`src/rtl/wb_pkg.sv`:
```
`default_nettype none
// ============================================================================
//  Module   : wb_pkg
//  Purpose  : Shared definitions for the Wishbone command master: FSM state
//             encoding, response status codes and default bus widths.
//  Revision : 1.0 - initial release
// ============================================================================
package wb_pkg;

    // Default bus geometry
    localparam int WB_ADDR_WIDTH_DEF = 32;
    localparam int WB_DATA_WIDTH_DEF = 32;
    localparam int WB_TIMEOUT_DEF    = 1024;

    // Response status codes
    localparam logic [1:0] WB_ST_OK      = 2'b00;
    localparam logic [1:0] WB_ST_ERR     = 2'b01;
    localparam logic [1:0] WB_ST_TIMEOUT = 2'b10;

    // Master FSM states
    typedef enum logic [1:0] {
        IDLE = 2'd0,
        BUS  = 2'd1,
        RESP = 2'd2
    } wb_state_t;

endpackage : wb_pkg
`default_nettype wire

```
`src/rtl/wb_cmd_master.sv`:
```
`default_nettype none
// ============================================================================
//  Module   : wb_cmd_master
//  Purpose  : Wishbone classic single-access initiator. Each command accepted
//             on the cmd_* valid/ready stream becomes exactly one Wishbone
//             read or write cycle; the outcome is returned on the rsp_*
//             valid/ready stream. One command outstanding at a time.
//  Ports    : wb_clk_i/wb_rst_i      clock, async active-high reset
//             cmd_*                  command stream (we/sel/adr/dat)
//             rsp_*                  response stream (read data, status)
//             wb_*                   Wishbone classic initiator interface
//  Options  : WB_TIMEOUT_EN - when defined, a bus cycle with no ack/err is
//             aborted after C_TIMEOUT cycles with status TIMEOUT.
//  Revision : 1.0 - initial release
// ============================================================================
module wb_cmd_master
    import wb_pkg::*;
#(
    parameter int C_WB_ADDR_WIDTH = WB_ADDR_WIDTH_DEF,
    parameter int C_WB_DATA_WIDTH = WB_DATA_WIDTH_DEF,
    parameter int C_TIMEOUT       = WB_TIMEOUT_DEF
) (
    input  logic                         wb_clk_i,
    input  logic                         wb_rst_i,
    // command stream
    input  logic                         cmd_valid_i,
    output logic                         cmd_ready_o,
    input  logic                         cmd_we_i,
    input  logic [C_WB_DATA_WIDTH/8-1:0] cmd_sel_i,
    input  logic [C_WB_ADDR_WIDTH-1:0]   cmd_adr_i,
    input  logic [C_WB_DATA_WIDTH-1:0]   cmd_dat_i,
    // response stream
    output logic                         rsp_valid_o,
    input  logic                         rsp_ready_i,
    output logic [C_WB_DATA_WIDTH-1:0]   rsp_dat_o,
    output logic [1:0]                   rsp_status_o,
    // Wishbone initiator
    output logic                         wb_cyc_o,
    output logic                         wb_stb_o,
    output logic                         wb_we_o,
    output logic [C_WB_DATA_WIDTH/8-1:0] wb_sel_o,
    output logic [C_WB_ADDR_WIDTH-1:0]   wb_adr_o,
    output logic [C_WB_DATA_WIDTH-1:0]   wb_dat_o,
    input  logic [C_WB_DATA_WIDTH-1:0]   wb_dat_i,
    input  logic                         wb_ack_i,
    input  logic                         wb_err_i
);

    // Elaboration-time guard on the timeout range
    if (C_TIMEOUT < 1) begin : g_timeout_range_check
        $error("wb_cmd_master: C_TIMEOUT must be >= 1");
    end

    wb_state_t                  r_state;
    wb_state_t                  w_state_nxt;
    logic                       w_accept;
    logic                       w_end;
    logic [1:0]                 w_end_status;
    logic [C_WB_DATA_WIDTH-1:0] w_end_dat;
    logic                       w_tmo_hit;

    // cmd_ready_o is high exactly while in IDLE
    assign w_accept = (r_state == IDLE) && cmd_valid_i;

`ifdef WB_TIMEOUT_EN
    localparam int TMO_W = (C_TIMEOUT > 1) ? $clog2(C_TIMEOUT) : 1;

    logic [TMO_W-1:0] r_tmo_cnt;

    // Held at zero outside BUS, so it is zero on the first stb cycle and
    // reaches C_TIMEOUT-1 on the C_TIMEOUT-th stb cycle.
    always_ff @(posedge wb_clk_i or posedge wb_rst_i) begin
        if (wb_rst_i) begin
            r_tmo_cnt <= '0;
        end else if (r_state != BUS) begin
            r_tmo_cnt <= '0;
        end else begin
            r_tmo_cnt <= r_tmo_cnt + TMO_W'(1);
        end
    end

    assign w_tmo_hit = (r_tmo_cnt == TMO_W'(C_TIMEOUT - 1));
`else
    assign w_tmo_hit = 1'b0;
`endif

    // ------------------------------------------------------------------
    // Next-state and bus-termination decode
    // ------------------------------------------------------------------
    always_comb begin
        w_state_nxt  = r_state;
        w_end        = 1'b0;
        w_end_status = WB_ST_OK;
        w_end_dat    = '0;
        case (r_state)
            IDLE: begin
                if (w_accept) begin
                    w_state_nxt = BUS;
                end
            end
            BUS: begin
                // err beats ack; either beats a timeout on the same cycle
                if (wb_err_i) begin
                    w_end        = 1'b1;
                    w_end_status = WB_ST_ERR;
                end else if (wb_ack_i) begin
                    w_end     = 1'b1;
                    w_end_dat = wb_we_o ? '0 : wb_dat_i;
                end else if (w_tmo_hit) begin
                    w_end        = 1'b1;
                    w_end_status = WB_ST_TIMEOUT;
                end
                if (w_end) begin
                    w_state_nxt = RESP;
                end
            end
            RESP: begin
                if (rsp_ready_i) begin
                    w_state_nxt = IDLE;
                end
            end
            default: begin
                w_state_nxt = IDLE;
            end
        endcase
    end

    always_ff @(posedge wb_clk_i or posedge wb_rst_i) begin
        if (wb_rst_i) begin
            r_state <= IDLE;
        end else begin
            r_state <= w_state_nxt;
        end
    end

    // ------------------------------------------------------------------
    // Registered outputs: the strobes are decoded from the next state so
    // they line up with r_state after each edge.
    // ------------------------------------------------------------------
    always_ff @(posedge wb_clk_i or posedge wb_rst_i) begin
        if (wb_rst_i) begin
            cmd_ready_o  <= 1'b1;
            rsp_valid_o  <= 1'b0;
            rsp_dat_o    <= '0;
            rsp_status_o <= WB_ST_OK;
            wb_cyc_o     <= 1'b0;
            wb_stb_o     <= 1'b0;
            wb_we_o      <= 1'b0;
            wb_sel_o     <= '0;
            wb_adr_o     <= '0;
            wb_dat_o     <= '0;
        end else begin
            cmd_ready_o <= (w_state_nxt == IDLE);
            rsp_valid_o <= (w_state_nxt == RESP);
            wb_cyc_o    <= (w_state_nxt == BUS);
            wb_stb_o    <= (w_state_nxt == BUS);
            if (w_accept) begin
                wb_we_o  <= cmd_we_i;
                wb_sel_o <= cmd_sel_i;
                wb_adr_o <= cmd_adr_i;
                wb_dat_o <= cmd_dat_i;
            end
            if (w_end) begin
                rsp_dat_o    <= w_end_dat;
                rsp_status_o <= w_end_status;
            end
        end
    end

endmodule : wb_cmd_master
`default_nettype wire
```
`config.mk`:
```
export PLATFORM = ihp-sg13g2
export DESIGN_NAME = wb_cmd_master
export DESIGN_NICKNAME = d
export VERILOG_FILES = /design/src/rtl/wb_pkg.sv /design/src/rtl/wb_cmd_master.sv
export SDC_FILE = /design/constraint.sdc
export NUM_CORES = 1
export LEC_CHECK = 0
export BUFFER_PORTS_ARGS = -buffer_cell sg13g2_buf_2
export CORE_MARGIN = 22
export CORE_UTILIZATION = 51
export CTS_CLUSTER_DIAMETER = 40
export DETAILED_ROUTE_END_ITERATION = 8
export PLACE_DENSITY = 0.95
export SLEW_MARGIN = 20
export SYNTH_ARGS = -nofsm -noshare
export SYNTH_HDL_FRONTEND = slang
export SYNTH_SLANG_ARGS = --single-unit
```
`constraint.sdc`:
```
create_clock -name wb_clk_i -period 3.6 [get_ports wb_clk_i]
set_input_delay 0.36 -clock wb_clk_i [delete_from_list [all_inputs] [get_ports wb_clk_i]]
set_output_delay 0.36 -clock wb_clk_i [all_outputs]
set_load 0.01 [all_outputs]
```
**After elaboration in Yosys (flattened, before gate mapping)**

Index checks and enable logic that the tools add are counted.

- Input bits: 107
- Output and inout port bits: 107
- Register bits after elaboration: 108
- Logic and storage cells: 31

- Reduce and logical (&&, ||, !) cells: 3
- Multiplexer cells: 14
- Equality and inequality tests: 4

Operator list:

| kind | number |
|---|---|
| 2-to-1 mux 32 bit | 4 |
| 2-to-1 mux 1 bit | 6 |
| 2-to-1 mux 2 bit | 3 |
| case mux 2 bit (3 select lines) | 1 |
| equality test 2 x 1 -> 1 bit, second input constant | 2 |
| equality test 2 bit, second input constant | 2 |
| logical NOT 2 bit | 2 |
| logical AND 1 bit | 1 |

**Logic depth before layout (Yosys ltp)**

Gate-level depths: netlist of run 1.

- Word-level depth: 6
- Mapped depth: 6
- Mapped depth without buffers: 3

**Least setup slack after synthesis of run 1**

Ideal clock, no wire load.

- Path kind: input-to-reg
- Start: in wb_err_i
- End: reg rsp_dat_o[0]
- Stages: 5
- Slack: 2.679 ns
- Library setup time: 0.117 ns
- Data required time: 3.483 ns
- Data arrival time: 0.804 ns
- Path buffers: 2
- Path through: or2_1 buf_1 buf_2 nor3_1 a21o_1

- Longest elaborated chain between the ends: 3
- Elaborated cells between the ends (all ways): 5
- Those cells by class: mux: 5

Ends and longest elaborated chain:

| item | RTL line | RTL |
|---|---|---|
| from (decl) | wb_cmd_master.sv:46 | `input logic wb_err_i` |
| 2-to-1 mux 1 bit | wb_cmd_master.sv:103 | `if (wb_err_i) begin` |
| 2-to-1 mux 1 bit (2 in a row) | wb_cmd_master.sv:95 | `case (r_state)` |
| to (signal assigned) | wb_cmd_master.sv:164 | `rsp_dat_o <= w_end_dat;` |
| to (decl) | wb_cmd_master.sv:35 | `output logic [C_WB_DATA_WIDTH-1:0] rsp_dat_o,` |

Parallel ways exist; a longest one is shown, timed or not. The select of a mux whose other input is x is not followed.
A chain may end at the register's enable or synchronous reset.

**Worst setup path after layout of run 1**

- Start: reg r_state[0]
- End: reg wb_sel_o[2]

- Longest elaborated chain between the ends: 2

Ends and longest elaborated chain:

| item | RTL line | RTL |
|---|---|---|
| from (decl) | wb_cmd_master.sv:54 | `wb_state_t r_state;` |
| from (signal assigned) | wb_cmd_master.sv:132 | `r_state <= w_state_nxt;` |
| logical NOT 2 bit | wb_cmd_master.sv:63 | `assign w_accept = (r_state == IDLE) && cmd_valid_i;` |
| logical AND 1 bit | wb_cmd_master.sv:63 |  |
| to (signal assigned) | wb_cmd_master.sv:159 | `wb_sel_o <= cmd_sel_i;` |
| to (decl) | wb_cmd_master.sv:41 | `output logic [C_WB_DATA_WIDTH/8-1:0] wb_sel_o,` |

Every way passes these cells.

==> metrics.yaml, run 1 <==
run_status:
  status: "finished, violations left"
  violations: "fanout limit"
route:
  dr.first_iter.drc_count: 121
  route.vias.total: 3064
  wirelength_mm: 17.8
  wl_metal2_mm: 9.50
  ant_nets: 0
  firstDrtPassIters: 5
  wl_metal3_mm: 8.06
  routed_via_density: 5.44
  remaining_drc_errors: 0
  wl_per_cell_um: 31.6
  wl_metal4_um: 243
  routed.top_layer: "Metal4"
synth:
  synth_nets: 419
  netlist_area_um2: 7760
  synth_cell_types: 20
  ys_top_cells_by_area: "dfrbpq_1, mux2_1, a21o_1, nor3_1, inv_1"
  synth.top_cell.area_share_pct: 66.3
  yosysSeqAreaShare_pct: 66.3
  synth-seq-cells: 105
  syn_inst: 312
  synth_area_per_cell_um2: 24.9
  yosys.area.top_type: "dfrbpq_1"
  ys_warn_count: 1
sta:
  rsz0062_at_grt: "false"
  hold_slack_ns: 0.221
  tightestPinTransition_ns: 0.332
  final-hold-violation-count: 0
  setup_tns_ns: 0
  slew_viol_final: 0
  finClkSkew_ns: 0.00307
  relSlewSlack_pct: 86.8
  drv_fanout: 1
  setup_violations: 0
  period_share_pct: 39.8
  fin_crit_ns: 1.43
  max_freq_ghz: 0.697
final_layout:
  syn_to_final_growth_pct: 29.5
  fin_cells: 563
  diodes: 0
  nets: 665
  drive_above_1_share_pct: 40.9
  layout_commonest_cell: "buf_2"
  design_area_um2: 10100
  final_cell_mix: "buf_2, dfrbpq_1, mux2_1"
cts:
  clock_path_buffers: 2
  postCtsSetupBuffers: 0
  root_buffer: "buf_4"
  cts_tree: "done"
  clk_latency_ns: 0.33
  holdBufCountCts: 0
  cts.sinks: 105
  path_clk_slew_ns: 0.04
  cts.repair.resized: 0
  htree_levels: 4
  cts_buffers: 17
power:
  p_per_area_nw_per_um2: 424
  leakage_nw: 383
  vdd_drop_max_uv: 4990
die:
  dieArea_um2: 28000
  fp.dieW_um: 167
  tapCellCount: 0
  fp.dieH_um: 167
  num_rows: 32
  ios: 214
  initial_utilization_pct: 52.2
  coreArea_um2: 14900
placed_design:
  dpl_cell_area_um2: 9620
  dp_cells: 539
  place_congestion: 0.619
  port_buffers: 212
  dpl.hpwl_mm: 15.2
global_route:
  grt_overflow: 0
  grt_pass1_vias: 3421
  grt_max_degree: 17
  antenna_found_initial: 0
  grtUsageTotal_pct: 8.46
  grt_pass1_wl_mm: 25.9
worst_setup_path:
  path_max_fanout: 8
  crit_required_ns: 3.81
  start_kind: "flop"
  rr_startpoint: "r_state[0]"
  arrival_ns: 1.65
  crit_type: "flop to flop"
  startpoint: "r_state[0]"
  cp-end-kind: "flop"
job:
  max_cap_viol_count: 0
min_path:
  hp-class: "input pin to flop"
  hold_path.startpoint: "cmd_dat_i[13]"
==> critical path: stages (launching register included) <==
cell and delay (ns):
dfrbpq_1 0.26, nor2_2 0.06, nand2_1 0.09, buf_1 0.24, buf_1 0.21, buf_1 0.24, mux2_1 0.21
==> sequential cells by signal, indices dropped and copies added, names as in the netlist <==
name / cells
rsp_dat_o: 32
wb_sel_o: 4
wb_we_o: 1
wb_dat_o: 32
wb_adr_o: 32
cmd_ready_o: 1
rsp_status_o: 1
r_state: 2
==> cells in the mapped netlist, drive strengths merged <==
master	instances
a21oi	1
o21ai	1
dfrbpq	105
buf	22
mux2	69
a21o	32
or2	2
nand2	1
inv	37
nor3	32
a22oi	2
nor2	3
tielo	1
nor2b	2
nand3b	1
nand2b	1
==> layout make-up <==
type                    instances  area (µm²)
flip-flops and latches        105        5140
fillers                       645        4810
repair buffers                249        2190
multi-input cells             147        2080
clock buffers                  17         392
inverters                      37         201
clock inverters                 7        38.1
tie cells                       1        7.26
==> final timing paths <==
path / end / slack, ns / cells past startpoint
max: wb_sel_o[2] / 2.17 / 6
min: wb_dat_o[13] / 0.22 / 2
max reg2reg: wb_sel_o[2] / 2.17 / 6
min reg2reg: rsp_dat_o[28] / 0.31 / 1
max in group asynchronous: wb_dat_o[28] / 2.46 / 5
min in group asynchronous: wb_dat_o[13] / 0.37 / 2
==> through the flow <==
step                      setup slack, ns  power [mW]  utilization, %
after global routing                 2.01        4.44            67.6
after detailed placement             2.05        3.69            64.7
after floorplan                      1.23        3.13               -
after CTS                            2.15        4.30            67.6
final                                2.17        4.26            67.6
after global placement               2.11        3.64            64.7
==> metal layers <==
| metal | up-vias | global-route usage [%] |
|---|---|---|
| Metal5 | - | 0 |
| Metal2 | 1401 | 20.8 |
| Metal4 | 0 | 0 |
| Metal3 | 35 | 13.8 |
| Metal1 | 1628 | - |
==> cell families after synthesis <==
kind of cell | count (synthesis) | synth area share [%]
other cells | 1 | 0.0935
compound gates | 36 | 5.75
simple gates | 42 | 4.91
mux | 69 | 16.1
buf+inv | 59 | 6.87
flops | 105 | 66.3
==> power by group <==
group / total [mW] / internal (mW) / switching [mW]
combinational: 1.16 / 0.638 / 0.518
clock: 0.605 / 0.341 / 0.264
sequential: 2.50 / 2.31 / 0.189
No activity file was read; power rests on OpenSTA's default activity.
==> inputs of run 2 (changes only) <==
CORE_UTILIZATION = 48   (was 51)
PLACE_DENSITY = 0.92   (was 0.95)
clock period = 1.4 ns   (was 3.6 ns; I/O delays follow)
==> metrics.yaml, run 2 (synthesis results as in run 1) <==
run_status:
  status: "finished, violations left"
  violations: "fanout limit"
worst_setup_path:
  crit_type: "flop to flop"
  start_kind: "flop"
  ff2ff_setup_slack_ns: 0.16  # -2.00 ns
  path_max_fanout: 7  # -1
  crit_required_ns: 1.60  # -2.21 ns
  arrival_ns: 1.44  # -0.21 ns
  cp-end-kind: "flop"
placed_design:
  port_buffers: 212  # unchanged
  place_congestion: 0.624  # +0.86%
  dpl.hpwl_mm: 15.2  # +0.10%
  dpl_cell_area_um2: 9700  # +0.79%
route:
  firstDrtPassIters: 4  # -1
  routed_via_density: 5.55  # +1.9%
  wl_metal3_mm: 9.51  # +18%
  wl_metal4_um: 682  # +180%
  wl_per_cell_um: 34.1  # +7.8%
  wirelength_mm: 21.7  # +22%
  ant_nets: 0  # unchanged
  wl_metal2_mm: 11.5  # +21%
  dr.first_iter.drc_count: 174  # +44%
  remaining_drc_errors: 0  # unchanged
  route.vias.total: 3528  # +15%
global_route:
  grtUsageTotal_pct: 9.28  # +0.82 points
  antenna_found_initial: 0  # unchanged
  grt_pass1_wl_mm: 29.3  # +13%
  grt_max_degree: 17  # unchanged
  grt_pass1_vias: 3704  # +8.3%
  grt_overflow: 0  # unchanged
sta:
  fin_crit_ns: 1.24  # -0.196 ns
  tightestPinTransition_ns: 0.330  # -0.00142 ns
  finClkSkew_ns: 0.00388  # +0.000816 ns
  slew_viol_final: 0  # unchanged
  setup_violations: 0  # unchanged
  final-hold-violation-count: 0  # unchanged
  rsz0062_at_grt: "false"
  period_share_pct: 88.4  # +49 points
  setup_tns_ns: 0  # unchanged
  relSlewSlack_pct: 86.8  # about the same
  max_freq_ghz: 0.808  # +16%
  drv_fanout: 1  # unchanged
final_layout:
  final_cell_mix: "buf_2, dfrbpq_1, mux2_1"
  layout_commonest_cell: "buf_2"
  drive_above_1_share_pct: 37.1  # -3.7 points
  design_area_um2: 11200  # +12%
  final.fill_count: 615  # -4.7%
  diodes: 0  # unchanged
  nets: 738  # +11%
  syn_to_final_growth_pct: 44.8
  largest_registers: "rsp_dat_o (32), wb_adr_o (32), wb_dat_o (32)"
cts:
  root_buffer: "buf_4"
  clk_latency_ns: 0.33  # about the same
  clock_path_buffers: 2  # unchanged
  cts.sinks: 105  # unchanged
  cts_tree: "done"
  path_clk_slew_ns: 0.04  # about the same
  cts_buffers: 17  # unchanged
  htree_levels: 4  # unchanged
power:
  p_per_area_nw_per_um2: 1010  # +140%
  leakage_nw: 401  # +4.5%
  vdd_drop_max_uv: 10700  # +110%
  fin_total_pwr_mw: 11.3  # +170%
min_path:
  hp-class: "input pin to flop"
die:
  dieArea_um2: 29300  # +4.6%
  num_rows: 33  # +3.1%
  fp.dieW_um: 171  # +2.3%
  coreArea_um2: 15800  # +6.3%
  tapCellCount: 0  # unchanged
  ios: 214  # unchanged
  fp.dieH_um: 171  # +2.3%
  initial_utilization_pct: 49.1  # -3.1 points
job:
  max_cap_viol_count: 0  # unchanged
## run 2: cell count changes in the layout (fill, tap and decap cells not counted)
cell,before,now
inv_2,0,1
inv_1,44,43
buf_8,16,18
dlygate4sd3_1,0,68
buf_2,212,215
## run 2: worst max-delay path, stage by stage, from the launching register on
cell and delay [ns]:
dfrbpq_1 0.25, nor2_2 0.07, nand2_1 0.09, buf_8 0.11, buf_1 0.14, buf_1 0.23, mux2_1 0.23
## run 2: path summary, 6_finish.rpt
kind,from,endpoint,cells past startpoint
max in group asynchronous,wb_rst_i,wb_dat_o[12],4
hold reg to reg,rsp_dat_o[20],rsp_dat_o[20],1
hold / removal,wb_err_i,rsp_status_o[0],3
setup / recovery,r_state[1],wb_adr_o[7],6
min in group asynchronous,wb_rst_i,wb_we_o,2
setup reg to reg,r_state[1],wb_adr_o[7],6
## run 2: final cells by class
class                           count  area [µm²]  area share [%]
Timing Repair Buffer              322        3380            30.0
Tie cell                            1        7.26          0.0646
Inverter                           37         203            1.81
Sequential cell                   105        5140            45.8
Clock inverter                      7        38.1           0.339
Clock buffer                       17         392            3.49
Multi-Input combinational cell    147        2080            18.5
## run 2: timing repair
action / in CTS / in global routing
resized for setup: 0 / 0
hold endpoints to repair: 58 / 10
setup endpoints to repair: 0 / 0
hold buffers: 58 / 10
setup buffers: 0 / 0
## run 2: through the flow
| stage | setup WS, ns | util [%] | hold WS [ns] | std cells |
|---|---|---|---|---|
| after global routing | 0.0747 | 71.1 | 0.0119 | 636 |
| after CTS | 0.179 | 70.1 | 0.00112 | 626 |
| after detailed placement | 0.197 | 61.4 | 0.301 | 544 |
| after floorplan | 0.133 | - | 0.248 | 312 |
| after global placement | 0.286 | 61.4 | 0.297 | 544 |
| final | 0.162 | 71.1 | 0.0300 | 636 |
## run 2: per-layer routing
layer,global-route usage (%),vias to the layer above,part of all wire [%]
Metal5,0,-,0.065
Metal4,0.376,2,3.1
Metal3,15.1,88,44
Metal2,22.5,1663,53
Metal1,-,1775,-
## run 2: report_power, final
part | internal (mW) | total [mW] | switching [mW]
logic | 1.77 | 3.23 | 1.46
clock network | 0.876 | 1.59 | 0.714
registers | 5.94 | 6.49 | 0.550
